The PDK used here is ASAP7 with modified .lib files: the timing, capacitance and power values were changed, while the .lef, .gds and wire RC files are unchanged. All results below are for the modified .lib, and differ from what the original PDK gives.

===== config.mk =====
export PLATFORM = asap7
export DESIGN_NAME = rst_sequencer_flat
export DESIGN_NICKNAME = d
export VERILOG_FILES = /design/src/rtl/rst_sequencer_pkg.sv /design/src/rtl/rst_sequencer_if.sv /design/src/rtl/rst_sequencer_sync_ff.sv /design/src/rtl/rst_sequencer.sv /design/src/flat_wrapper.sv
export SDC_FILE = /design/constraint.sdc
export NUM_CORES = 1
export LEC_CHECK = 0
export ABC_AREA = 1
export BUFFER_PORTS_ARGS = -buffer_cell BUFx2_ASAP7_75t_R
export CAP_MARGIN = 30
export CORE_UTILIZATION = 35
export CORNER = TC
export DETAILED_ROUTE_END_ITERATION = 10
export GPL_ROUTABILITY_DRIVEN = 1
export MAX_ROUTING_LAYER = M5
export SYNTH_ARGS = -nofsm -noshare
export SYNTH_HDL_FRONTEND = slang
export SYNTH_SLANG_ARGS = --single-unit
export TC_NLDM_LIB_FILES = /design/modified/asap7sc7p5t_AO_RVT_TT_nldm_211120.lib /design/modified/asap7sc7p5t_INVBUF_RVT_TT_nldm_220122.lib /design/modified/asap7sc7p5t_OA_RVT_TT_nldm_211120.lib /design/modified/asap7sc7p5t_SIMPLE_RVT_TT_nldm_211120.lib /design/modified/asap7sc7p5t_SEQ_RVT_TT_nldm_220123.lib

===== constraint.sdc =====
# times in ps, capacitances in fF
create_clock -name clkin -period 540 [get_ports clkin]
set_input_delay 27 -clock clkin [delete_from_list [all_inputs] [get_ports clkin]]
set_output_delay 27 -clock clkin [all_outputs]
set_load 1 [all_outputs]

===== src/rtl/rst_sequencer_pkg.sv =====
// -----------------------------------------------------------------------------
// rst_seq_pkg: items shared by the reset sequencer.
//   - rst_seq_state_t : sequencer FSM states
//   - DEF_*           : default timing constants for the 12 MHz board clock
//   - max4()          : helper that sizes the shared phase counter
// -----------------------------------------------------------------------------
package rst_seq_pkg;

  typedef enum logic [2:0] {
    RESET_MMCM,
    WAIT_LOCK,
    STABLE,
    REL_IC,
    RUN
  } rst_seq_state_t;

  localparam int unsigned DEF_SYNC_STAGES     = 2;
  localparam int unsigned DEF_STABLE_CYCLES   = 1024;
  localparam int unsigned DEF_STAGE_GAP       = 16;
  localparam int unsigned DEF_LOCK_TIMEOUT    = 120000;  // 10 ms at 12 MHz
  localparam int unsigned DEF_MMCM_RST_CYCLES = 8;
  localparam int unsigned DEF_LOSS_CNT_W      = 8;

  function automatic int unsigned max4(input int unsigned a, input int unsigned b,
                                       input int unsigned c, input int unsigned d);
    int unsigned m;
    m = a;
    if (b > m) m = b;
    if (c > m) m = c;
    if (d > m) m = d;
    return m;
  endfunction

endpackage


===== src/rtl/rst_sequencer_if.sv =====
// -----------------------------------------------------------------------------
// rst_sequencer_if: MMCM lock input and reset/status outputs of the sequencer.
//   lock_in     : MMCM LOCKED, asynchronous to clkin
//   mmcm_rst    : MMCM RST drive, active high
//   ic_rstn     : interconnect reset, active low
//   periph_rstn : peripheral reset, active low
//   ready       : high only while running
//   lock_lost   : sticky, lock dropped after release
//   timeout_err : sticky, lock wait timed out at least once
//   loss_cnt    : saturating lock-loss count (only with RST_SEQ_LOSS_CNT_EN)
// Modports: master = sequencer side, slave = consumer/board side.
// -----------------------------------------------------------------------------
interface rst_sequencer_if
  import rst_seq_pkg::*;
#(
  parameter int unsigned LOSS_CNT_W = DEF_LOSS_CNT_W
) ();

  logic lock_in;
  logic mmcm_rst;
  logic ic_rstn;
  logic periph_rstn;
  logic ready;
  logic lock_lost;
  logic timeout_err;
`ifdef RST_SEQ_LOSS_CNT_EN
  logic [LOSS_CNT_W-1:0] loss_cnt;

  modport master (
    input  lock_in,
    output mmcm_rst, ic_rstn, periph_rstn, ready, lock_lost, timeout_err, loss_cnt
  );
  modport slave (
    output lock_in,
    input  mmcm_rst, ic_rstn, periph_rstn, ready, lock_lost, timeout_err, loss_cnt
  );
`else
  modport master (
    input  lock_in,
    output mmcm_rst, ic_rstn, periph_rstn, ready, lock_lost, timeout_err
  );
  modport slave (
    output lock_in,
    input  mmcm_rst, ic_rstn, periph_rstn, ready, lock_lost, timeout_err
  );
`endif

endinterface


===== src/rtl/rst_sequencer_sync_ff.sv =====
// -----------------------------------------------------------------------------
// sync_ff: STAGES-deep single-bit synchroniser, all flops cleared to 0 by rst.
//   clk : destination clock
//   rst : asynchronous active-high clear
//   d   : asynchronous input
//   q   : synchronised output (last stage)
// Used for MMCM lock sampling and for per-domain reset re-synchronisers.
// -----------------------------------------------------------------------------
module sync_ff #(
  parameter int unsigned STAGES = 2
) (
  input  logic clk,
  input  logic rst,
  input  logic d,
  output logic q
);

  logic [STAGES-1:0] sync_q;
  logic [STAGES-1:0] sync_d;

  always_comb begin
    sync_d = {sync_q[STAGES-2:0], d};
  end

  always_ff @(posedge clk or posedge rst) begin
    if (rst) sync_q <= '0;
    else     sync_q <= sync_d;
  end

  assign q = sync_q[STAGES-1];

endmodule


===== src/rtl/rst_sequencer.sv =====
// -----------------------------------------------------------------------------
// rst_sequencer: reset sequencer downstream of the clock-generation MMCM.
// Pulses the MMCM reset, waits for lock, requires lock to be stable for
// STABLE_CYCLES, then releases ic_rstn and, STAGE_GAP cycles later,
// periph_rstn/ready. Lock timeout or lock loss restarts the MMCM.
//   clkin : free-running 12 MHz board clock
//   rst   : asynchronous active-high reset
//   bus   : rst_sequencer_if.master (lock_in in, resets/status out)
// Optional feature macro: RST_SEQ_LOSS_CNT_EN adds the saturating loss_cnt.
// -----------------------------------------------------------------------------
module rst_sequencer
  import rst_seq_pkg::*;
#(
  parameter int unsigned SYNC_STAGES     = DEF_SYNC_STAGES,
  parameter int unsigned STABLE_CYCLES   = DEF_STABLE_CYCLES,
  parameter int unsigned STAGE_GAP       = DEF_STAGE_GAP,
  parameter int unsigned LOCK_TIMEOUT    = DEF_LOCK_TIMEOUT,
  parameter int unsigned MMCM_RST_CYCLES = DEF_MMCM_RST_CYCLES,
  parameter int unsigned LOSS_CNT_W      = DEF_LOSS_CNT_W
) (
  input logic            clkin,
  input logic            rst,
  rst_sequencer_if.master bus
);

  // One counter serves every timed phase; it tops out at (longest phase - 1).
  localparam int unsigned CNT_MAX = max4(STABLE_CYCLES, STAGE_GAP, LOCK_TIMEOUT,
                                         MMCM_RST_CYCLES);
  localparam int unsigned CNT_W   = $clog2(CNT_MAX + 1);

  localparam logic [CNT_W-1:0] MRC_LAST = CNT_W'(MMCM_RST_CYCLES - 1);
  localparam logic [CNT_W-1:0] LT_LAST  = CNT_W'(LOCK_TIMEOUT - 1);
  localparam logic [CNT_W-1:0] SC_LAST  = CNT_W'(STABLE_CYCLES - 1);
  localparam logic [CNT_W-1:0] GAP_LAST = CNT_W'(STAGE_GAP - 1);

  logic lock_s;

  rst_seq_state_t   state_q, state_d;
  logic [CNT_W-1:0] cnt_q, cnt_d;
  logic             mmcm_rst_q, mmcm_rst_d;
  logic             ic_rstn_q, ic_rstn_d;
  logic             periph_rstn_q, periph_rstn_d;
  logic             ready_q, ready_d;
  logic             lock_lost_q, lock_lost_d;
  logic             timeout_err_q, timeout_err_d;
`ifdef RST_SEQ_LOSS_CNT_EN
  logic [LOSS_CNT_W-1:0] loss_cnt_q, loss_cnt_d;
`endif

  sync_ff #(
    .STAGES (SYNC_STAGES)
  ) u_lock_sync (
    .clk (clkin),
    .rst (rst),
    .d   (bus.lock_in),
    .q   (lock_s)
  );

  // Outputs are registered from the next-state decision, so they change on
  // the same edge as the state they belong to.
  always_comb begin
    state_d       = state_q;
    cnt_d         = cnt_q;
    mmcm_rst_d    = mmcm_rst_q;
    ic_rstn_d     = ic_rstn_q;
    periph_rstn_d = periph_rstn_q;
    ready_d       = ready_q;
    lock_lost_d   = lock_lost_q;
    timeout_err_d = timeout_err_q;
`ifdef RST_SEQ_LOSS_CNT_EN
    loss_cnt_d    = loss_cnt_q;
`endif

    unique case (state_q)
      RESET_MMCM: begin
        // lock_s is deliberately ignored while the MMCM is held in reset
        if (cnt_q == MRC_LAST) begin
          state_d    = WAIT_LOCK;
          cnt_d      = '0;
          mmcm_rst_d = 1'b0;
        end else begin
          cnt_d = cnt_q + CNT_W'(1);
        end
      end

      WAIT_LOCK: begin
        // lock arrival wins over a timeout on the same edge
        if (lock_s) begin
          state_d = STABLE;
          cnt_d   = '0;
        end else if (cnt_q == LT_LAST) begin
          state_d       = RESET_MMCM;
          cnt_d         = '0;
          mmcm_rst_d    = 1'b1;
          timeout_err_d = 1'b1;
        end else begin
          cnt_d = cnt_q + CNT_W'(1);
        end
      end

      STABLE: begin
        // a dropout before release is a glitch: restart the lock wait quietly
        if (!lock_s) begin
          state_d = WAIT_LOCK;
          cnt_d   = '0;
        end else if (cnt_q == SC_LAST) begin
          state_d   = REL_IC;
          cnt_d     = '0;
          ic_rstn_d = 1'b1;
        end else begin
          cnt_d = cnt_q + CNT_W'(1);
        end
      end

      REL_IC, RUN: begin
        // lock loss wins over the stage-gap expiry
        if (!lock_s) begin
          state_d       = RESET_MMCM;
          cnt_d         = '0;
          mmcm_rst_d    = 1'b1;
          ic_rstn_d     = 1'b0;
          periph_rstn_d = 1'b0;
          ready_d       = 1'b0;
          lock_lost_d   = 1'b1;
`ifdef RST_SEQ_LOSS_CNT_EN
          if (loss_cnt_q != '1) loss_cnt_d = loss_cnt_q + LOSS_CNT_W'(1);
`endif
        end else if (state_q == REL_IC) begin
          if (cnt_q == GAP_LAST) begin
            state_d       = RUN;
            cnt_d         = '0;
            periph_rstn_d = 1'b1;
            ready_d       = 1'b1;
          end else begin
            cnt_d = cnt_q + CNT_W'(1);
          end
        end
      end

      default: begin
        state_d       = RESET_MMCM;
        cnt_d         = '0;
        mmcm_rst_d    = 1'b1;
        ic_rstn_d     = 1'b0;
        periph_rstn_d = 1'b0;
        ready_d       = 1'b0;
      end
    endcase
  end

  always_ff @(posedge clkin or posedge rst) begin
    if (rst) begin
      state_q       <= RESET_MMCM;
      cnt_q         <= '0;
      mmcm_rst_q    <= 1'b1;
      ic_rstn_q     <= 1'b0;
      periph_rstn_q <= 1'b0;
      ready_q       <= 1'b0;
      lock_lost_q   <= 1'b0;
      timeout_err_q <= 1'b0;
`ifdef RST_SEQ_LOSS_CNT_EN
      loss_cnt_q    <= '0;
`endif
    end else begin
      state_q       <= state_d;
      cnt_q         <= cnt_d;
      mmcm_rst_q    <= mmcm_rst_d;
      ic_rstn_q     <= ic_rstn_d;
      periph_rstn_q <= periph_rstn_d;
      ready_q       <= ready_d;
      lock_lost_q   <= lock_lost_d;
      timeout_err_q <= timeout_err_d;
`ifdef RST_SEQ_LOSS_CNT_EN
      loss_cnt_q    <= loss_cnt_d;
`endif
    end
  end

  assign bus.mmcm_rst    = mmcm_rst_q;
  assign bus.ic_rstn     = ic_rstn_q;
  assign bus.periph_rstn = periph_rstn_q;
  assign bus.ready       = ready_q;
  assign bus.lock_lost   = lock_lost_q;
  assign bus.timeout_err = timeout_err_q;
`ifdef RST_SEQ_LOSS_CNT_EN
  assign bus.loss_cnt    = loss_cnt_q;
`endif

endmodule


===== src/flat_wrapper.sv =====
// flat-port wrapper written by rule: the top's interface ports become plain ports
module rst_sequencer_flat import rst_seq_pkg::*;
#(
  parameter int unsigned SYNC_STAGES     = DEF_SYNC_STAGES,
  parameter int unsigned STABLE_CYCLES   = DEF_STABLE_CYCLES,
  parameter int unsigned STAGE_GAP       = DEF_STAGE_GAP,
  parameter int unsigned LOCK_TIMEOUT    = DEF_LOCK_TIMEOUT,
  parameter int unsigned MMCM_RST_CYCLES = DEF_MMCM_RST_CYCLES,
  parameter int unsigned LOSS_CNT_W      = DEF_LOSS_CNT_W
)
  (clkin, rst, bus_lock_in, bus_mmcm_rst, bus_ic_rstn, bus_periph_rstn, bus_ready, bus_lock_lost, bus_timeout_err);
  rst_sequencer_if #(.LOSS_CNT_W(LOSS_CNT_W)) bus_i ();
  input logic clkin;
  input logic rst;
  input wire logic [$bits(bus_i.lock_in)-1:0] bus_lock_in;
  output wire logic [$bits(bus_i.mmcm_rst)-1:0] bus_mmcm_rst;
  output wire logic [$bits(bus_i.ic_rstn)-1:0] bus_ic_rstn;
  output wire logic [$bits(bus_i.periph_rstn)-1:0] bus_periph_rstn;
  output wire logic [$bits(bus_i.ready)-1:0] bus_ready;
  output wire logic [$bits(bus_i.lock_lost)-1:0] bus_lock_lost;
  output wire logic [$bits(bus_i.timeout_err)-1:0] bus_timeout_err;
  assign bus_i.lock_in = bus_lock_in;
  assign bus_mmcm_rst = bus_i.mmcm_rst;
  assign bus_ic_rstn = bus_i.ic_rstn;
  assign bus_periph_rstn = bus_i.periph_rstn;
  assign bus_ready = bus_i.ready;
  assign bus_lock_lost = bus_i.lock_lost;
  assign bus_timeout_err = bus_i.timeout_err;
  rst_sequencer #(.SYNC_STAGES(SYNC_STAGES), .STABLE_CYCLES(STABLE_CYCLES), .STAGE_GAP(STAGE_GAP), .LOCK_TIMEOUT(LOCK_TIMEOUT), .MMCM_RST_CYCLES(MMCM_RST_CYCLES), .LOSS_CNT_W(LOSS_CNT_W)) u_core (.clkin(clkin), .rst(rst), .bus(bus_i));
endmodule

===== asap7_excerpts/config.mk =====
# Some lines of asap7/config.mk
# A value set with ?= is a default, which the design's own settings replace.
export DONT_USE_CELLS          = *x1p*_ASAP7* *xp*_ASAP7*
export DONT_USE_CELLS          += SDF* ICG*
export MIN_ROUTING_LAYER       ?= M2
export MIN_CLK_ROUTING_LAYER   ?= M4
export MAX_ROUTING_LAYER       ?= M7

===== asap7_excerpts/tech.lef =====
# Some lines of asap7/lef/asap7_tech_1x_201209.lef
LAYER M2
  TYPE ROUTING ;
  DIRECTION HORIZONTAL ;
  WIDTH 0.018 ;
  PITCH 0.045 0.036 ;
END M2
LAYER M3
  TYPE ROUTING ;
  DIRECTION VERTICAL ;
  PITCH 0.036 ;
  WIDTH 0.018 ;
END M3
LAYER M4
  TYPE ROUTING ;
  DIRECTION HORIZONTAL ;
  PITCH 0.048 ;
  WIDTH 0.024 ;
END M4
LAYER M5
  TYPE ROUTING ;
  DIRECTION VERTICAL ;
  PITCH 0.048 ;
  WIDTH 0.024 ;
END M5
LAYER M6
  TYPE ROUTING ;
  DIRECTION HORIZONTAL ;
  PITCH 0.064 ;
  WIDTH 0.032 ;
END M6
LAYER M7
  TYPE ROUTING ;
  DIRECTION VERTICAL ;
  PITCH 0.064 ;
  WIDTH 0.032 ;
  TYPE ROUTING ;
  DIRECTION VERTICAL ;
END M7
# Some lines of asap7/lef/asap7sc7p5t_28_R_1x_220121a.lef
SITE asap7sc7p5t
  CLASS CORE ;
  SIZE 0.054 BY 0.270 ;
END asap7sc7p5t

===== asap7_excerpts/setRC.tcl =====
# Some lines of asap7/setRC.tcl
# kohm/um and fF/um, for estimates until the routed wires are extracted.
set_layer_rc -layer M2 -resistance 4.62311E-02 -capacitance 1.84542E-01
set_layer_rc -layer M3 -resistance 3.63251E-02 -capacitance 1.53955E-01
set_layer_rc -layer M4 -resistance 2.03083E-02 -capacitance 1.89434E-01
set_layer_rc -layer M5 -resistance 1.93005E-02 -capacitance 1.71593E-01
set_layer_rc -layer M6 -resistance 1.18619E-02 -capacitance 1.76146E-01
set_layer_rc -layer M7 -resistance 1.25311E-02 -capacitance 1.47030E-01
set_wire_rc -signal -resistance 3.23151E-02 -capacitance 1.73323E-01
set_wire_rc -clock -resistance 5.13971E-02 -capacitance 1.44549E-01

===== asap7_excerpts/modified/cells.lib =====
/* modified .lib: these are not the original PDK's values */
/* Excerpt of the modified library that the flow read. Cells: for some kinds of gate, the type with
   the most instances after synthesis of the first run. Some cells of the worst setup path after
   layout of the first run are included. Some of that path's arcs have their delay table, with only
   the index points near the path's slews and loads. The other tables are samples, cut to their
   first index points. Units and nominal conditions, the same in each file, are given once. Other
   cells, attributes and tables are omitted. */
/* /design/modified/asap7sc7p5t_AO_RVT_TT_nldm_211120.lib (modified) */
library (asap7sc7p5t_AO_RVT_TT_nldm_211120) {
  delay_model : table_lookup;
  capacitive_load_unit (1,ff);
  leakage_power_unit : "1pW";
  time_unit : "1ps";
  voltage_unit : "1V";
  nom_voltage : 0.7;
  lu_table_template (delay_template_7x7_x1) {
    variable_1 : input_net_transition;
    variable_2 : total_output_net_capacitance;
  }
  cell (AO21x1_ASAP7_75t_R) {
    area : 0.08748;
    leakage_power () {
      value : 120.12;
    }
    pin (Y) {
      direction : output;
      function : "(A1 * A2) + (B)";
      timing () {
        related_pin : "A1";
        timing_sense : positive_unate;
        timing_type : combinational;
        cell_rise (delay_template_7x7_x1) {
          index_1 ("5, 10, 20");
          index_2 ("0.72, 1.44");
          values ( \
            "15.4822, 18.521", \
            "16.511, 19.5483", \
            "18.4006, 21.4412" \
          );
        }
      }
    }
    pin (A1) {
      direction : input;
      capacitance : 0.739513;
      rise_capacitance : 0.739513;
      fall_capacitance : 0.728147;
    }
    pin (A2) {
      direction : input;
      capacitance : 0.758127;
      rise_capacitance : 0.758127;
      fall_capacitance : 0.757581;
    }
    pin (B) {
      direction : input;
      capacitance : 0.75908;
      rise_capacitance : 0.750798;
      fall_capacitance : 0.75908;
    }
  }
}
/* /design/modified/asap7sc7p5t_INVBUF_RVT_TT_nldm_220122.lib (modified) */
library (asap7sc7p5t_INVBUF_RVT_TT_nldm_211120) {
  lu_table_template (delay_template_7x7_x1) {
    variable_1 : input_net_transition;
    variable_2 : total_output_net_capacitance;
  }
  cell (BUFx2_ASAP7_75t_R) {
    area : 0.0729;
    leakage_power () {
      value : 125.512;
    }
    pin (Y) {
      direction : output;
      function : "A";
      timing () {
        related_pin : "A";
        timing_sense : positive_unate;
        timing_type : combinational;
        cell_rise (delay_template_7x7_x1) {
          index_1 ("5, 10, 20");
          index_2 ("1.44, 2.88");
          values ( \
            "15.4252, 18.4452", \
            "17.0444, 20.001", \
            "19.9869, 22.9635" \
          );
        }
      }
    }
    pin (A) {
      direction : input;
      capacitance : 0.55565;
      rise_capacitance : 0.55565;
      fall_capacitance : 0.555599;
    }
  }
  cell (INVx1_ASAP7_75t_R) {
    area : 0.04374;
    leakage_power () {
      value : 64.4601;
    }
    pin (Y) {
      direction : output;
      function : "!A";
      timing () {
        related_pin : "A";
        timing_sense : negative_unate;
        timing_type : combinational;
        cell_rise (delay_template_7x7_x1) {
          index_1 ("40, 80");
          index_2 ("1.44, 2.88, 5.76");
          values ( \
            "19.2497, 26.2596, 37.1646", \
            "26.1547, 36.0289, 50.5172" \
          );
        }
      }
    }
    pin (A) {
      direction : input;
      capacitance : 0.843102;
      rise_capacitance : 0.843102;
      fall_capacitance : 0.84272;
    }
  }
}
/* /design/modified/asap7sc7p5t_OA_RVT_TT_nldm_211120.lib (modified) */
library (asap7sc7p5t_OA_RVT_TT_nldm_211120) {
  lu_table_template (delay_template_7x7_x1) {
    variable_1 : input_net_transition;
    variable_2 : total_output_net_capacitance;
  }
  cell (OAI21x1_ASAP7_75t_R) {
    area : 0.11664;
    leakage_power () {
      value : 189.115;
    }
    pin (Y) {
      direction : output;
      function : "(!A1 * !A2) + (!B)";
      timing () {
        related_pin : "A2";
        timing_sense : negative_unate;
        timing_type : combinational;
        cell_fall (delay_template_7x7_x1) {
          index_1 ("10, 20");
          index_2 ("11.52, 23.04");
          values ( \
            "36.7674, 66.8141", \
            "39.0664, 69.1039" \
          );
        }
      }
    }
    pin (A1) {
      direction : input;
      capacitance : 1.23476;
      rise_capacitance : 1.23476;
      fall_capacitance : 1.21773;
    }
    pin (A2) {
      direction : input;
      capacitance : 1.05727;
      rise_capacitance : 1.05727;
      fall_capacitance : 1.05719;
    }
    pin (B) {
      direction : input;
      capacitance : 1.38827;
      rise_capacitance : 1.38589;
      fall_capacitance : 1.38827;
    }
  }
}
/* /design/modified/asap7sc7p5t_SIMPLE_RVT_TT_nldm_211120.lib (modified) */
library (asap7sc7p5t_SIMPLE_RVT_TT_nldm_211120) {
  lu_table_template (delay_template_7x7_x1) {
    variable_1 : input_net_transition;
    variable_2 : total_output_net_capacitance;
  }
  power_lut_template (power_template_7x7_x1) {
    variable_1 : input_transition_time;
    variable_2 : total_output_net_capacitance;
  }
  cell (AND2x2_ASAP7_75t_R) {
    area : 0.08748;
    leakage_power () {
      value : 187.233;
    }
    pin (Y) {
      direction : output;
      function : "(A * B)";
    }
    pin (A) {
      direction : input;
      capacitance : 0.473659;
      rise_capacitance : 0.473659;
      fall_capacitance : 0.460701;
    }
    pin (B) {
      direction : input;
      capacitance : 0.515796;
      rise_capacitance : 0.515504;
      fall_capacitance : 0.515796;
    }
  }
  cell (AND3x2_ASAP7_75t_R) {
    area : 0.10206;
    pin (Y) {
      direction : output;
      function : "(A * B * C)";
      timing () {
        related_pin : "B";
        timing_sense : positive_unate;
        timing_type : combinational;
        cell_rise (delay_template_7x7_x1) {
          index_1 ("40, 80");
          index_2 ("1.44, 2.88, 5.76, 11.52");
          values ( \
            "29.7015, 33.2144, 39.04, 49.2399", \
            "35.4666, 39.1183, 45.0778, 55.5302" \
          );
        }
      }
    }
    pin (A) {
      direction : input;
      capacitance : 0.578649;
      rise_capacitance : 0.577383;
      fall_capacitance : 0.578649;
    }
    pin (B) {
      direction : input;
      capacitance : 0.539789;
      rise_capacitance : 0.539789;
      fall_capacitance : 0.528582;
    }
    pin (C) {
      direction : input;
      capacitance : 0.572432;
      rise_capacitance : 0.572432;
      fall_capacitance : 0.560429;
    }
  }
  cell (NAND2x1_ASAP7_75t_R) {
    area : 0.08748;
    leakage_power () {
      value : 99.4467;
    }
    pin (Y) {
      direction : output;
      function : "(!A) + (!B)";
      internal_power () {
        related_pin : "B";
        rise_power (power_template_7x7_x1) {
          index_1 ("5, 10, 20");
          index_2 ("0.72, 1.44");
          values ( \
            "0.149299, 0.155238", \
            "0.143426, 0.148079", \
            "0.137615, 0.141156" \
          );
        }
      }
    }
    pin (A) {
      direction : input;
      capacitance : 1.01989;
      rise_capacitance : 1.01989;
      fall_capacitance : 0.98259;
    }
    pin (B) {
      direction : input;
      capacitance : 1.02004;
      rise_capacitance : 1.01851;
      fall_capacitance : 1.02004;
    }
  }
  cell (NAND2x2_ASAP7_75t_R) {
    area : 0.1458;
    pin (Y) {
      direction : output;
      function : "(!A) + (!B)";
      timing () {
        related_pin : "A";
        timing_sense : negative_unate;
        timing_type : combinational;
        cell_rise (delay_template_7x7_x1) {
          index_1 ("20, 40");
          index_2 ("1.44, 2.88");
          values ( \
            "14.0815, 16.821", \
            "19.0714, 22.7551" \
          );
        }
      }
    }
    pin (A) {
      direction : input;
      capacitance : 1.97971;
      rise_capacitance : 1.97971;
      fall_capacitance : 1.90297;
    }
    pin (B) {
      direction : input;
      capacitance : 2.10071;
      rise_capacitance : 2.09928;
      fall_capacitance : 2.10071;
    }
  }
  cell (NOR2x1_ASAP7_75t_R) {
    area : 0.08748;
    leakage_power () {
      value : 132.942;
    }
    pin (Y) {
      direction : output;
      function : "(!A * !B)";
      timing () {
        related_pin : "A";
        timing_sense : negative_unate;
        timing_type : combinational;
        cell_rise (delay_template_7x7_x1) {
          index_1 ("5, 10");
          index_2 ("0.72, 1.44");
          values ( \
            "6.36236, 8.28569", \
            "7.39311, 9.33163" \
          );
        }
      }
      internal_power () {
        related_pin : "B";
        rise_power (power_template_7x7_x1) {
          index_1 ("5, 10");
          index_2 ("0.72, 1.44, 2.88");
          values ( \
            "0.157376, 0.16046, 0.162676", \
            "0.152386, 0.157132, 0.158449" \
          );
        }
      }
    }
    pin (A) {
      direction : input;
      capacitance : 1.00136;
      rise_capacitance : 0.963743;
      fall_capacitance : 1.00136;
    }
    pin (B) {
      direction : input;
      capacitance : 1.01718;
      rise_capacitance : 1.01718;
      fall_capacitance : 1.01471;
    }
  }
  cell (OR3x1_ASAP7_75t_R) {
    area : 0.08748;
    leakage_power () {
      value : 118.544;
    }
    pin (Y) {
      direction : output;
      function : "(A) + (B) + (C)";
      timing () {
        related_pin : "A";
        timing_sense : positive_unate;
        timing_type : combinational;
        cell_rise (delay_template_7x7_x1) {
          index_1 ("5, 10, 20");
          index_2 ("0.72, 1.44, 2.88");
          values ( \
            "11.9742, 14.7285, 19.9626", \
            "13.4824, 16.2314, 21.4738", \
            "16.0699, 18.8256, 24.0737" \
          );
        }
      }
    }
    pin (A) {
      direction : input;
      capacitance : 0.544188;
      rise_capacitance : 0.544188;
      fall_capacitance : 0.542259;
    }
    pin (B) {
      direction : input;
      capacitance : 0.508817;
      rise_capacitance : 0.498404;
      fall_capacitance : 0.508817;
    }
    pin (C) {
      direction : input;
      capacitance : 0.50908;
      rise_capacitance : 0.497695;
      fall_capacitance : 0.50908;
    }
  }
  cell (TIEHIx1_ASAP7_75t_R) {
    area : 0.04374;
    leakage_power () {
      value : 0.754076;
    }
    pin (H) {
      direction : output;
      function : "1";
    }
  }
  cell (XOR2x2_ASAP7_75t_R) {
    area : 0.16038;
    leakage_power () {
      value : 306.298;
    }
    pin (Y) {
      direction : output;
      function : "(A * !B) + (!A * B)";
      timing () {
        related_pin : "A";
        timing_sense : positive_unate;
        timing_type : combinational;
        when : "!B";
        cell_rise (delay_template_7x7_x1) {
          index_1 ("5, 10, 20");
          index_2 ("1.44, 2.88, 5.76");
          values ( \
            "24.1892, 28.2916, 35.3224", \
            "25.4559, 29.5555, 36.5862", \
            "27.8047, 31.8852, 38.8913" \
          );
        }
      }
    }
    pin (A) {
      direction : input;
      capacitance : 0.90242;
      rise_capacitance : 0.822364;
      fall_capacitance : 0.90242;
    }
    pin (B) {
      direction : input;
      capacitance : 0.95259;
      rise_capacitance : 0.95259;
      fall_capacitance : 0.94505;
    }
  }
}
/* /design/modified/asap7sc7p5t_SEQ_RVT_TT_nldm_220123.lib (modified) */
library (asap7sc7p5t_SEQ_RVT_TT_nldm_220123) {
  lu_table_template (delay_template_7x7) {
    variable_1 : input_net_transition;
    variable_2 : total_output_net_capacitance;
  }
  power_lut_template (passive_power_template_7x1) {
    variable_1 : input_transition_time;
  }
  cell (DFFASRHQNx1_ASAP7_75t_R) {
    area : 0.37908;
    leakage_power () {
      value : 334.724;
    }
    pin (QN) {
      direction : output;
      function : "IQN";
      timing () {
        related_pin : "CLK";
        timing_sense : non_unate;
        timing_type : rising_edge;
        cell_fall (delay_template_7x7) {
          index_1 ("40, 80");
          index_2 ("2.88, 5.76, 11.52");
          values ( \
            "74.0752, 86.8389, 107.394", \
            "81.885, 94.6522, 115.21" \
          );
        }
      }
    }
    pin (CLK) {
      direction : input;
      capacitance : 0.587882;
      rise_capacitance : 0.587882;
      fall_capacitance : 0.585592;
      internal_power () {
        when : "(!D * !RESETN * !SETN * !QN)";
        rise_power (passive_power_template_7x1) {
          index_1 ("5, 10");
          values ( \
            "0.160208, 0.158465" \
          );
        }
      }
    }
    pin (D) {
      direction : input;
      capacitance : 0.713332;
      rise_capacitance : 0.713332;
      fall_capacitance : 0.709619;
    }
    pin (RESETN) {
      direction : input;
      capacitance : 0.939533;
      rise_capacitance : 0.939533;
      fall_capacitance : 0.936401;
    }
    pin (SETN) {
      direction : input;
      capacitance : 1.3709;
      rise_capacitance : 1.36809;
      fall_capacitance : 1.3709;
    }
    ff (IQN,IQNN) {
      clear : "!SETN";
      clocked_on : "CLK";
      next_state : "!D";
      preset : "!RESETN";
    }
  }
}

# results with the modified .lib
# Word-level counts from Yosys, hierarchy flattened
# Cells that the tools add are included.
# totals
output_inout_bits	6
wordCells	72
inputBits	3
regBits	27
# op_classes
n_eq_ne	18
bitwise_logic	4
n_mux	31
n_reduce_logical	10
n_addsub	1
# ops
operator	n
17-bit 2-to-1 mux	8
17-bit one-hot mux with 4 select lines	1
3-bit 2-to-1 mux	8
17-bit by 1-bit adder with 17-bit output (second input constant)	1
17-bit by 10-bit equality test with 1-bit output (second input constant)	1
17-bit equality test (second input constant)	1
17-bit by 3-bit equality test with 1-bit output (second input constant)	1
17-bit by 4-bit equality test with 1-bit output (second input constant)	1
3-bit by 2-bit != test with 1-bit output (second input constant)	4
3-bit one-hot mux with 4 select lines	1
1-bit 2-to-1 mux	10
5-bit AND reduction	2
3-bit by 2-bit equality test with 1-bit output (second input constant)	2
2-bit by 1-bit != test with 1-bit output (second input constant)	3
2-bit != test (second input constant)	3
3-bit AND reduction	2
1-bit NOT	4
1-bit one-hot mux with 4 select lines	1
4-bit AND reduction	1
2-bit OR reduction	2
3-bit by 1-bit equality test with 1-bit output (second input constant)	1
3-bit equality test (second input constant)	1
3-bit logical NOT	1
1-bit one-hot mux with 3 select lines	1
3 further kinds	3

# Depth between registers and ports, before layout
# Gate-level depths: netlist of the first run.
# logic_depth
ltp_word	5
mapped_depth	11
ltp_nobuf	11

# Hierarchy
# A second synthesis of the first run with hierarchy kept.
# hier_totals
cells_unflattened	216
area_unflattened_um2	28.358
# modules_own_cells
module	n_inst	area_per_inst_um2	seq_area_each_um2	cells_each
rst_sequencer	1	27.381	9.477	210
sync_ff	1	0.977	0.758	6

# Worst setup path before layout of the first run
# OpenSTA, ideal clock, no wires.
# synth_timing
path_type	register -> register
from	reg u_core.cnt_q[0]
to	reg u_core.cnt_q[0]
stages_incl_launch_ff	10
period_less_slack_ps	263.7
t_arrival_ps	240.0
t_required_ps	516.3
n_path_buf	1
slack_ps	276.3
path_cell_list	DFFASRHQNx1 > NOR2x2 > NAND2x2 > NOR2x1 > NAND2x1 > OAI21x1 > NAND2x2 > OAI21x1 > BUFx6f > OAI21x1
# synth_via
elab_chain_len	5
# synth_lines
element	line	source
start, declared	rst_sequencer.sv:39	logic [CNT_W-1:0] cnt_q, cnt_d;
start signal, assigned	rst_sequencer.sv:166	cnt_q <= cnt_d;
17-bit by 1-bit adder with 17-bit output or 17-bit by 4-bit equality test with 1-bit output (tied branches)	--	
17-bit 2-to-1 mux	rst_sequencer.sv:129	if (cnt_q == GAP_LAST) begin
17-bit 2-to-1 mux	rst_sequencer.sv:128	end else if (state_q == REL_IC) begin
17-bit 2-to-1 mux	rst_sequencer.sv:117	if (!lock_s) begin
17-bit one-hot mux with 4 select lines *	rst_sequencer.sv:74	unique case (state_q)
# Mark *: on every way between the ends. The rest lies on a longest branch, timed or not. The select of a mux whose other input is x is not followed.
# A chain may end at the register's enable or synchronous reset.

# Final worst setup path of the first run
# layout_timing
from	reg u_core.u_lock_sync.sync_q[1]
to	reg u_core.cnt_q[7]
# layout_via
elab_chain_len	2
# layout_lines
element	line	source
start, declared	rst_sequencer_sync_ff.sv:18	logic [STAGES-1:0] sync_q;
start signal, assigned	rst_sequencer_sync_ff.sv:27	else sync_q <= sync_d;
17-bit 2-to-1 mux (on tied branches)	rst_sequencer.sv:117, rst_sequencer.sv:88, rst_sequencer.sv:103	
17-bit one-hot mux with 4 select lines	rst_sequencer.sv:74	
# Several ways; a longest one is shown, not always the timed one.

# Use of the excerpt's cells after synthesis of the first run
# synth_cell_usage
cell	n	total_area_um2
INVx1	40	1.750
NAND2x1	38	3.324
NOR2x1	34	2.974
DFFASRHQNx1	27	10.235
OAI21x1	20	2.333
XOR2x2	10	1.604
AO21x1	7	0.612
AND2x2	5	0.437
NAND2x2	3	0.437
BUFx2	3	0.219
AND3x2	1	0.102
OR3x1	1	0.087
TIEHIx1	1	0.044
other types (10)	35	4.374
all cells	225	28.533

# Slew, load and delay along the final worst setup path of the first run
# Extracted parasitics: loads include the wires, and delays are computed at the effective capacitance, not at the whole load.
# layout_launch
path_type	register -> register
launch_clk_at_ps	49.9
# layout_path_arcs
cell	pins	edge_in_out	wire_delay_in_ps	input_transition_ps	load_cap_fF	cell_delay_ps
DFFASRHQNx1	CLK to QN	rise to fall	0.0	49.3	3.97	80.5
INVx1	A to Y	fall to rise	0.4	44.7	5.47	37.3
AND3x2	B to Y	rise to rise	0.8	53.0	3.68	36.6
OAI21x1	B to Y	rise to fall	0.4	21.1	2.19	16.1
NAND2x2	A to Y	fall to rise	0.2	20.0	2.17	15.5
OAI21x1	A2 to Y	rise to fall	0.1	16.3	21.73	63.3
OAI21x1	A2 to Y	fall to rise	2.5	137.1	1.01	27.8
# layout_path_end
t_arrival_ps	331.5
t_required_ps	571.5
slack_ps	240.0

# results with the modified .lib
==> reports/summary.txt, run 1 <==
Leakage power: 28.41 nW
Synthesis Warnings: 1
Crit. Startpoint: u_core.u_lock_sync.sync_q[1]$_DFF_PP0_
CP arrival: 332 ps
H-Tree Depth: 1
Post-CTS sizing: 0
Crit-path slowest cell: DFFASRHQNx1
Die W: 11.03 um
GRT Residual Overflow: 0
Critical path launch point type: flop
Synth unique cells: 23
Wl on M2: 196 um
DR vias/cell: 5.316
Routed wl M3: 206 um
Crit path required time: 572 ps
Initial Utilization: 35.72%
Io pins: 9
Worst Setup Path Type: flop to flop
Fmax: 3.333 GHz
Top routing layer used: M5
R2r worst-path depth: 6
Reg clk slew, reported paths: 49 ps
Cells after DPL: 321
Clock Latency Late Sink: 50 ps
Sink Count: 27
Post-route insts no fill: 329
Unrepaired setup endpoints after global routing: false
Commonest non-fill, non-tap cell in the layout: INVx1
Die H: 11.03 um
DRC: 0
Tot Pwr: 0.1987 mW
Avg WL per Cell: 1.307 um
Crit-path cells: INVx1, AND3x2, OAI21x1, NAND2x2, OAI21x1, OAI21x1
Worst Skew: 6.325 ps
Nets: 267
Reg2reg start: u_core.u_lock_sync.sync_q[1]$_DFF_PP0_
Comb power frac: 63.7%
Antenna Cells: 0
Antenna-violating nets left: 0
First-pass GRT wire length: 750 um
DP HPWL: 326.4 um
Area grow syn2layout: 13.44%
CTS tree: done
Num rows: 33
Family with the most delay on the worst path: compound AO/OA/AOI/OAI gates
Gr usage total: 5.985%
Largest net degree at the start of global routing: 23
Reg-to-Reg End: u_core.cnt_q[7]$_DFFE_PP0P_
CP endpoint kind: flop
Inserted Clock Buffers: 3
CORE AREA: 79.87 um2
Max incr delay on CP: 80 ps
Max-cap violations: 0
Worst Tran Pin Value: 210.7 ps
Power Dens Cells: 6138 nW/um2
Yosys reg bits: 27
Syn Inst Count: 225
WP depth: 6
Share of layout cells above drive strength 1: 18.63%
Global placement routability congestion: 0.5708
DRT iter0 DRCs: 34
Routed WL: 430 um
Setup TNS: 0 ps
Most Frequent Cell on Critical Path: OAI21x1
Critical path destination: u_core.cnt_q[7]$_DFFE_PP0P_
Outcome: finished, final reports clean
Bufs on Longest Clock Path: 2
Critical path peak fanout: 17
Final min period: 300.0 ps
Via count: 1749
Root buf cell: BUFx2
WP buf/inv: 1
Pins Over Slew Limit: 0
Sequential area share after synthesis: 35.87%
Slew HR: 34.17%
NetSw: 0.1262 mW
Clock power frac: 14.4%
Endpoints failing setup: 0
Most frequent cells in the layout: INVx1, NAND2x1, NOR2x1, DFFASRHQNx1, TIEHIx1
WL M4: 21 um
Sequential share of power: 21.9%
Fill count: 450
Class of the worst hold path: input port to async pin
Fin crit share: 55.55%
Setup bufs post-CTS: 0
Port bufs: 8
Int Power: 0.07248 mW
Drt pass-1 iters: 2
Mapped cell area: 28.53 um2
Full die area: 121.6 um2
Sw frac: 63.50%
Vias in the first global route: 1739
R2R Setup Slk: 240 ps
VDD IR max: 0.001821 V
Hold Fails Final Rpt: 0
Syn_area_per_cell: 0.1268 um2
[synthesized netlist by cell type]
| cell type | n | area share (%) |
|---|---|---|
| AND2x2 | 5 | 1.5 |
| BUFx2 | 3 | 0.77 |
| NOR2x1 | 34 | 10 |
| BUFx6f | 2 | 1.0 |
| XNOR2x2 | 1 | 0.56 |
| NOR2x2 | 5 | 2.6 |
| OR3x1 | 1 | 0.31 |
| OAI21x1 | 20 | 8.2 |
| AO21x1 | 7 | 2.1 |
| AOI21x1 | 4 | 1.6 |
| AND3x2 | 1 | 0.36 |
| TIEHIx1 | 1 | 0.15 |
| AND4x1 | 1 | 0.36 |
| INVx2 | 3 | 0.61 |
| NAND2x2 | 3 | 1.5 |
| DFFASRHQNx1 | 27 | 36 |
| NOR3x1 | 7 | 3.9 |
| OA21x2 | 4 | 1.4 |
| XOR2x2 | 10 | 5.6 |
| INVx1 | 40 | 6.1 |
| NAND3x1 | 3 | 1.7 |
| AND3x1 | 5 | 1.5 |
| NAND2x1 | 38 | 12 |
[cell type report]
cell class | instances | area [um2] | area share, %
multi-input cells | 149 | 15.82 | 48.87
flip-flops and latches | 27 | 10.24 | 31.62
inverters | 43 | 1.925 | 5.946
well taps | 66 | 1.925 | 5.946
tie cells | 27 | 1.181 | 3.649
repair buffers | 13 | 0.9623 | 2.973
clock buffers | 4 | 0.3208 | 0.9910
[logic make-up (layout without fill, tap and decap cells)]
family                    Yosys count  after routing  synth area share, %
other                               1             27               0.1533
xor gates and xnor gates           11             11                6.183
and+or+nand+nor                   103            103                35.87
AOI/OAI and AO/OA                  35             35                13.39
DFF                                27             27                35.87
buffers and inverters              48             60                8.533
[repair_timing]
action                                  in CTS  in global routing
hold buffers                                 4                  0
endpoints found under the hold margin       10                  0
endpoints found under the setup margin       0                  0
[flip-flops by register name, summed over array words and instances (netlist names)]
signal / flops
u_core.bus.ic_rstn: 1
u_core.bus.lock_lost: 1
u_core.bus.mmcm_rst: 1
u_core.bus.periph_rstn: 1
u_core.bus.timeout_err: 1
u_core.cnt_q: 17
u_core.state_q: 3
u_core.u_lock_sync.sync_q: 2
[how the worst min path moves through the flow]
stage                                        endpoint   startpoint  cells past startpoint
2_1_floorplan  u_core.u_lock_sync.sync_q[0]$_DFF_PP0_  bus_lock_in                      0
3_3_place_gp   u_core.u_lock_sync.sync_q[0]$_DFF_PP0_  bus_lock_in                      1
3_5_place_dp   u_core.u_lock_sync.sync_q[0]$_DFF_PP0_  bus_lock_in                      1
4_1_cts        u_core.u_lock_sync.sync_q[0]$_DFF_PP0_          rst                      3
5_1_grt        u_core.u_lock_sync.sync_q[0]$_DFF_PP0_  bus_lock_in                      4
6_report       u_core.u_lock_sync.sync_q[0]$_DFF_PP0_          rst                      3
[stage by stage]
stage	worst slack [ps]	instance area (um2)	util, %	hold slack [ps]
after floorplan	276.3	29.67	-	17.14
after global placement	245.7	31.76	39.76	31.60
after detailed placement	245.8	31.76	39.76	31.74
after CTS	238.8	32.37	40.53	8.201
after global routing	227.1	32.37	40.53	10.49
final	240.0	32.37	40.53	7.423
[metal layers]
layer	up-vias	global-route usage, %
M7	-	-
M6	0	-
M5	0	0.8874
M4	6	1.051
M3	45	9.396
M2	970	10.96
M1	728	-
[power groups by stage]
stage / Clock [mW] / Sequential, mW / Combinational (mW)
2_1_floorplan: 0 / 0.0417 / 0.123
3_3_place_gp: 0 / 0.0445 / 0.127
3_5_place_dp: 0 / 0.0445 / 0.127
4_1_cts: 0.0293 / 0.0436 / 0.128
5_1_grt: 0.0306 / 0.0444 / 0.134
6_report: 0.0286 / 0.0435 / 0.126
[worst min-delay path, cell delays in order]
cell and delay [ps]:
BUFx2 13, BUFx2 16, INVx1 42
No activity file was read; power rests on OpenSTA's default activity.
==> run 2, diff against run 1 <==
ABC_AREA = 0   (was 1)
clock period = 280 ps   (was 540 ps; I/O delays follow)
# results with the modified .lib
==> run 2 against run 1 <==
The run now ends with negative setup slack unresolved. Die area decreased by 13%. Critical path type unchanged. Sequential power increased by 53%. Utilization grew 6.4 points. Flip-flop and latch count stayed put.
==> reports/summary.txt, run 2 <==
Outcome: complete, but fails checks
Violated checks: negative setup slack
Biggest regs: u_core.cnt_q (17), u_core.state_q (3), u_core.u_lock_sync.sync_q (2)
Die H: 10.28 um
DR vias/cell: 5.822
WHS: 0.4739 ps
Routed wl M3: 216 um
Num rows: 30
Place WS: -24.90 ps
Root buf cell: BUFx2
Gr usage total: 6.839%
Cells after DPL: 311
Routed WL: 444 um
R2r worst-path depth: 9
Most flops, register: u_core.cnt_q
Avg WL per Cell: 1.366 um
Worst Skew: 5.630 ps
Critical path launch point type: flop
Max reg flops: 17
CP endpoint kind: flop
Nets: 269
Top routing layer used: M5
Antenna-violating nets left: 0
Initial Utilization: 36.07%
Synth area leaders: DFFASRHQNx1, AO21x1, INVx1
Post-route insts no fill: 325
Wl on M2: 198 um
Reg-to-Reg End: u_core.cnt_q[12]$_DFFE_PP0P_
First-pass GRT wire length: 750 um
Final min period: 308.1 ps
H-Tree Depth: 1
Worst Setup Path Type: flop to flop
Reg2reg start: u_core.cnt_q[0]$_DFFE_PP0P_
Fmax: 3.246 GHz
Drt pass-1 iters: 5
Io pins: 9
Yosys reg bits: 27
Port bufs: 8
Area fraction of the dominant cell type after synthesis: 42.67%
Placed Area: 30.08 um2
Leakage power: 28.51 nW
Via count: 1892
Commonest non-fill, non-tap cell in the layout: BUFx3
Worst Tran Pin Value: 132.3 ps
CORE AREA: 66.48 um2
Endpoints failing setup: 18
Setup WS post-layout: -28.12 ps
Most common cell in the netlist: INVx1
VDD IR max: 0.003372 V
Commonest cells in the netlist: INVx1, AO21x1, DFFASRHQNx1
Synthesis Warnings: 1
Slew HR: 58.66%
Most frequent cells in the layout: BUFx3, INVx1, AO21x1, DFFASRHQNx1, TIEHIx1
Bufs on Longest Clock Path: 2
Hold Fails Final Rpt: 0
Tot Pwr: 0.3896 mW
Synth area leader: DFFASRHQNx1
Clock Latency Late Sink: 50 ps
Setup TNS: -361.8 ps
Max-cap violations: 0
Die W: 10.28 um
Reg clk slew, reported paths: 49 ps
WL M4: 24 um
Largest net degree at the start of global routing: 18
Synth unique cells: 28
Max incr delay on CP: 66 ps
Antenna Cells: 0
Syn_area_per_cell: 0.1276 um2
Full die area: 105.6 um2
Critical path peak fanout: 14
Synth async-reset ratio: 100.0%
Post-Route Utilization: 46.95%
Most Frequent Cell on Critical Path: OR3x1
DRT iter0 DRCs: 26
Crit-path cells: OR3x1, BUFx3, OR2x2, OR3x1, AO32x1, OA21x2, BUFx6f, AND3x1, AO221x2
Inserted Clock Buffers: 3
Class of the worst hold path: input port to async pin
Share of layout cells above drive strength 1: 32.08%
Final Cell Area: 31.22 um2
Fin crit share: 110.0%
Crit path required time: 329 ps
DRC: 0
Area grow syn2layout: 30.15%
Mapped cell area: 23.98 um2
Power Dens Cells: 12480 nW/um2
DP HPWL: 337.9 um
WP buf/inv: 2
Crit. Startpoint: u_core.cnt_q[0]$_DFFE_PP0P_
Pins Over Slew Limit: 0
Fill count: 384
Vias in the first global route: 1708
Unrepaired setup endpoints after global routing: true
Crit-path slowest cell: DFFASRHQNx1
Sequential area share after synthesis: 42.67%
Syn Inst Count: 188
Primary FF master, synth: DFFASRHQNx1
Sink Count: 27
CTS tree: done
CP arrival: 357 ps
R2R Setup Slk: -28 ps
Global placement routability congestion: 0.5644
Family with the most delay on the worst path: simple AND/OR/NAND/NOR gates
GRT Residual Overflow: 0
==> run 2: cell types whose count changed after synthesis, moves of 6 or more <==
cell     change
OR4x1        +6
XOR2x2      -10
AO21x1      +22
NOR2x1      -27
OR3x1        +8
OAI21x1     -16
OR2x2        +7
NAND2x1     -33
NOR3x1       -6
AND3x1       +9
==> run 2: final cells by class <==
class / instances / area, um2 / share of cell area (%)
clock buffers: 4 / 0.3208 / 1.028
inverters: 37 / 1.633 / 5.231
multi-input cells: 113 / 11.12 / 35.64
flip-flops and latches: 27 / 10.24 / 32.79
well taps: 60 / 1.750 / 5.605
tie cells: 27 / 1.181 / 3.783
repair buffers: 57 / 4.972 / 15.93
==> run 2: kinds of logic after synthesis <==
| kind of cell | Yosys count | synth area share [%] |
|---|---|---|
| buffers and inverters | 47 | 10.76 |
| other | 1 | 0.1824 |
| AO/OA/AOI/OAI | 50 | 21.70 |
| AND/OR/NAND/NOR | 63 | 24.68 |
| flip-flops | 27 | 42.67 |
==> run 2: worst max path at each step <==
stage	to	cells past startpoint
finish	u_core.cnt_q[12]$_DFFE_PP0P_	9
global route	u_core.cnt_q[12]$_DFFE_PP0P_	9
CTS	u_core.cnt_q[12]$_DFFE_PP0P_	9
detailed placement	u_core.cnt_q[7]$_DFFE_PP0P_	8
global placement	u_core.cnt_q[7]$_DFFE_PP0P_	9
floorplan	u_core.cnt_q[12]$_DFFE_PP0P_	9
==> run 2: repair_timing <==
item | 4_1_cts | 5_1_grt
pin swaps | 5 | 3
setup endpoints to repair | 18 | 20
hold buffers | 5 | 0
gates resized for setup | 1 | 0
setup buffers | 3 | 2
hold endpoints to repair | 12 | 0
==> run 2: where the power goes <==
| group | total, mW | leakage, nW | internal, mW | switching [mW] |
|---|---|---|---|---|
| Clock | 0.0546 | 0.298 | 0.0140 | 0.0405 |
| Combinational | 0.269 | 23.5 | 0.110 | 0.158 |
| Sequential | 0.0665 | 4.76 | 0.0582 | 0.00830 |
==> run 2: tightest hold or removal path: cells and delay by family <==
kind                   cells  cell delay [ps]
buffers and inverters      3               78
==> run 2: per-layer routing <==
layer	vias up	GRT usage, %
M2	1052	13.00
M4	7	0.9356
M6	0	-
M7	-	-
M5	0	1.207
M1	768	-
M3	65	10.38
==> run 3, diff against run 2 <==
ABC_AREA = 1   (was 0)
# results with the modified .lib
==> run 3 against run 2 <==
The run now ends clean. Clock skew increased by 0.11 ps. Non-clock buffer count decreased by 30. Clock-buffer cell count unchanged. Clock power decreased by 0.7%. Sequential power increased by 25%. Global-route usage decreased by 0.72 points. Utilization decreased by 4.7 points. Routed wire length decreased by 2.9%. Combinational power about the same. Die area increased by 15%. Design area increased by 8.1%. Flip-flop and latch count unchanged. Critical endpoint unchanged. Largest power group unchanged.
==> reports/summary.txt, run 3 (synthesis results as in run 1) <==
Routed WL: 431 um
DR vias/cell: 5.230
Sink Count: 27
Critical path peak fanout: 6
Power Dens Cells: 11970 nW/um2
Global placement routability congestion: 0.5403
DRT iter0 DRCs: 44
Reg2reg start: u_core.cnt_q[0]$_DFFE_PP0P_
Inserted Clock Buffers: 3
R2r worst-path depth: 9
GRT Residual Overflow: 0
Die H: 11.03 um
Via count: 1794
Comb power frac: 66.1%
Pins Over Slew Limit: 0
Multi-input logic area: 15.82 um2
Most Frequent Cell on Critical Path: OAI21x1
CORE AREA: 79.87 um2
Unrepaired setup endpoints after global routing: false
Int Power: 0.1576 mW
Clock Latency Late Sink: 50 ps
Critical path launch point type: flop
Sequential share of power: 20.5%
Nets: 281
Tot Pwr: 0.4038 mW
Crit-path slowest cell: DFFASRHQNx1
Fill count: 435
R2R Setup Slk: 20 ps
Max reg flops: 17
Fmax: 3.846 GHz
Commonest non-fill, non-tap cell in the layout: INVx1
Post-route insts no fill: 343
Die W: 11.03 um
First-pass GRT wire length: 751 um
Fin crit share: 92.85%
Reg clk slew, reported paths: 49 ps
WP buf/inv: 1
Num rows: 33
Most frequent cells in the layout: INVx1, NAND2x1, NOR2x1, DFFASRHQNx1, TIEHIx1
NetSw: 0.2462 mW
Worst Skew: 5.739 ps
H-Tree Depth: 1
Cells after DPL: 333
Share of layout cells above drive strength 1: 22.74%
Largest net degree at the start of global routing: 23
Io pins: 9
DRC: 0
VDD IR max: 0.004604 V
Max-cap violations: 0
Bufs on Longest Clock Path: 2
Avg WL per Cell: 1.257 um
Biggest regs: u_core.cnt_q (17), u_core.state_q (3), u_core.u_lock_sync.sync_q (2)
Endpoints failing setup: 0
Full die area: 121.6 um2
Drt pass-1 iters: 4
CP arrival: 293 ps
Routed wl M3: 221 um
Wl on M2: 187 um
Worst Tran Pin Value: 114.8 ps
Setup TNS: 0 ps
Final min period: 260.0 ps
Hold Fails Final Rpt: 0
DP HPWL: 343.4 um
Clock power frac: 13.4%
Antenna Cells: 0
Worst Setup Path Type: flop to flop
Family with the most delay on the worst path: simple AND/OR/NAND/NOR gates
Vias in the first global route: 1709
Sw frac: 60.96%
Register area: 10.24 um2
WL M4: 17 um
Max incr delay on CP: 78 ps
Area grow syn2layout: 18.24%
Root buf cell: BUFx2
Crit path required time: 313 ps
Leakage power: 30.78 nW
Outcome: finished, final reports clean
Slew HR: 64.12%
Antenna-violating nets left: 0
CP endpoint kind: flop
Port bufs: 8
Crit-path cells: NOR2x2, NAND2x2, NOR2x1, NAND2x1, OAI21x1, NAND2x2, OAI21x1, BUFx3, OAI21x1
CTS tree: done
Reg-to-Reg End: u_core.cnt_q[12]$_DFFE_PP0P_
Most flops, register: u_core.cnt_q
Initial Utilization: 35.72%
Gr usage total: 6.121%
Class of the worst hold path: input port to async pin
-- run 3: through the flow --
step / area (um2) / worst slack, ps / utilization, % / hold WS (ps)
after floorplan: 29.67 / 16.31 / - / 4.143
after global placement: 32.98 / 29.08 / 41.29 / 18.66
after detailed placement: 32.98 / 24.79 / 41.29 / 18.77
after CTS: 33.74 / 19.54 / 42.24 / 12.01
after global routing: 33.74 / 8.726 / 42.24 / 11.18
final: 33.74 / 20.01 / 42.24 / 10.91
-- run 3: power groups by stage --
stage | registers [mW] | clock network [mW] | logic [mW]
2_1_floorplan | 0.0805 | 0 | 0.237
3_3_place_gp | 0.0845 | 0 | 0.268
3_5_place_dp | 0.0853 | 0 | 0.267
4_1_cts | 0.0833 | 0.0564 | 0.270
5_1_grt | 0.0845 | 0.0603 | 0.283
6_report | 0.0828 | 0.0542 | 0.267
-- run 3: what timing repair did --
item / CTS / global route
endpoints found under the setup margin: 0 / 0
hold buffers: 6 / 0
gates resized for setup: 0 / 0
hold endpoints to repair: 11 / 0
setup buffers: 0 / 0
-- run 3: worst max path at each step --
stage / from / cells after the start / end
after global placement: u_core.cnt_q[0]$_DFFE_PP0P_ / 9 / u_core.cnt_q[12]$_DFFE_PP0P_
final: u_core.cnt_q[0]$_DFFE_PP0P_ / 9 / u_core.cnt_q[12]$_DFFE_PP0P_
after global routing: u_core.cnt_q[0]$_DFFE_PP0P_ / 9 / u_core.cnt_q[7]$_DFFE_PP0P_
after floorplan: u_core.cnt_q[0]$_DFFE_PP0P_ / 9 / u_core.cnt_q[0]$_DFFE_PP0P_
after detailed placement: u_core.cnt_q[0]$_DFFE_PP0P_ / 9 / u_core.cnt_q[12]$_DFFE_PP0P_
after CTS: u_core.cnt_q[0]$_DFFE_PP0P_ / 9 / u_core.cnt_q[12]$_DFFE_PP0P_
-- run 3: cell type report --
| class | count | area share, % |
|---|---|---|
| multi-input cells | 149 | 46.89 |
| inverters | 43 | 5.704 |
| repair buffers | 27 | 6.914 |
| well taps | 66 | 5.704 |
| flip-flops and latches | 27 | 30.34 |
| clock buffers | 4 | 0.9507 |
| tie cells | 27 | 3.500 |
-- run 3: routing by layer --
metal	global-route usage, %	part of all wire, %	vias to the layer above
M1	-	-	756
M2	10.81	43	988
M3	9.853	51	42
M4	1.216	3.9	8
M5	0.8874	1.2	0
M6	-	0	0
M7	-	0	-
-- run 3: tightest hold or removal path, stage by stage --
cell and delay, ps:
BUFx2 13, BUFx2 15, BUFx2 15, INVx1 44
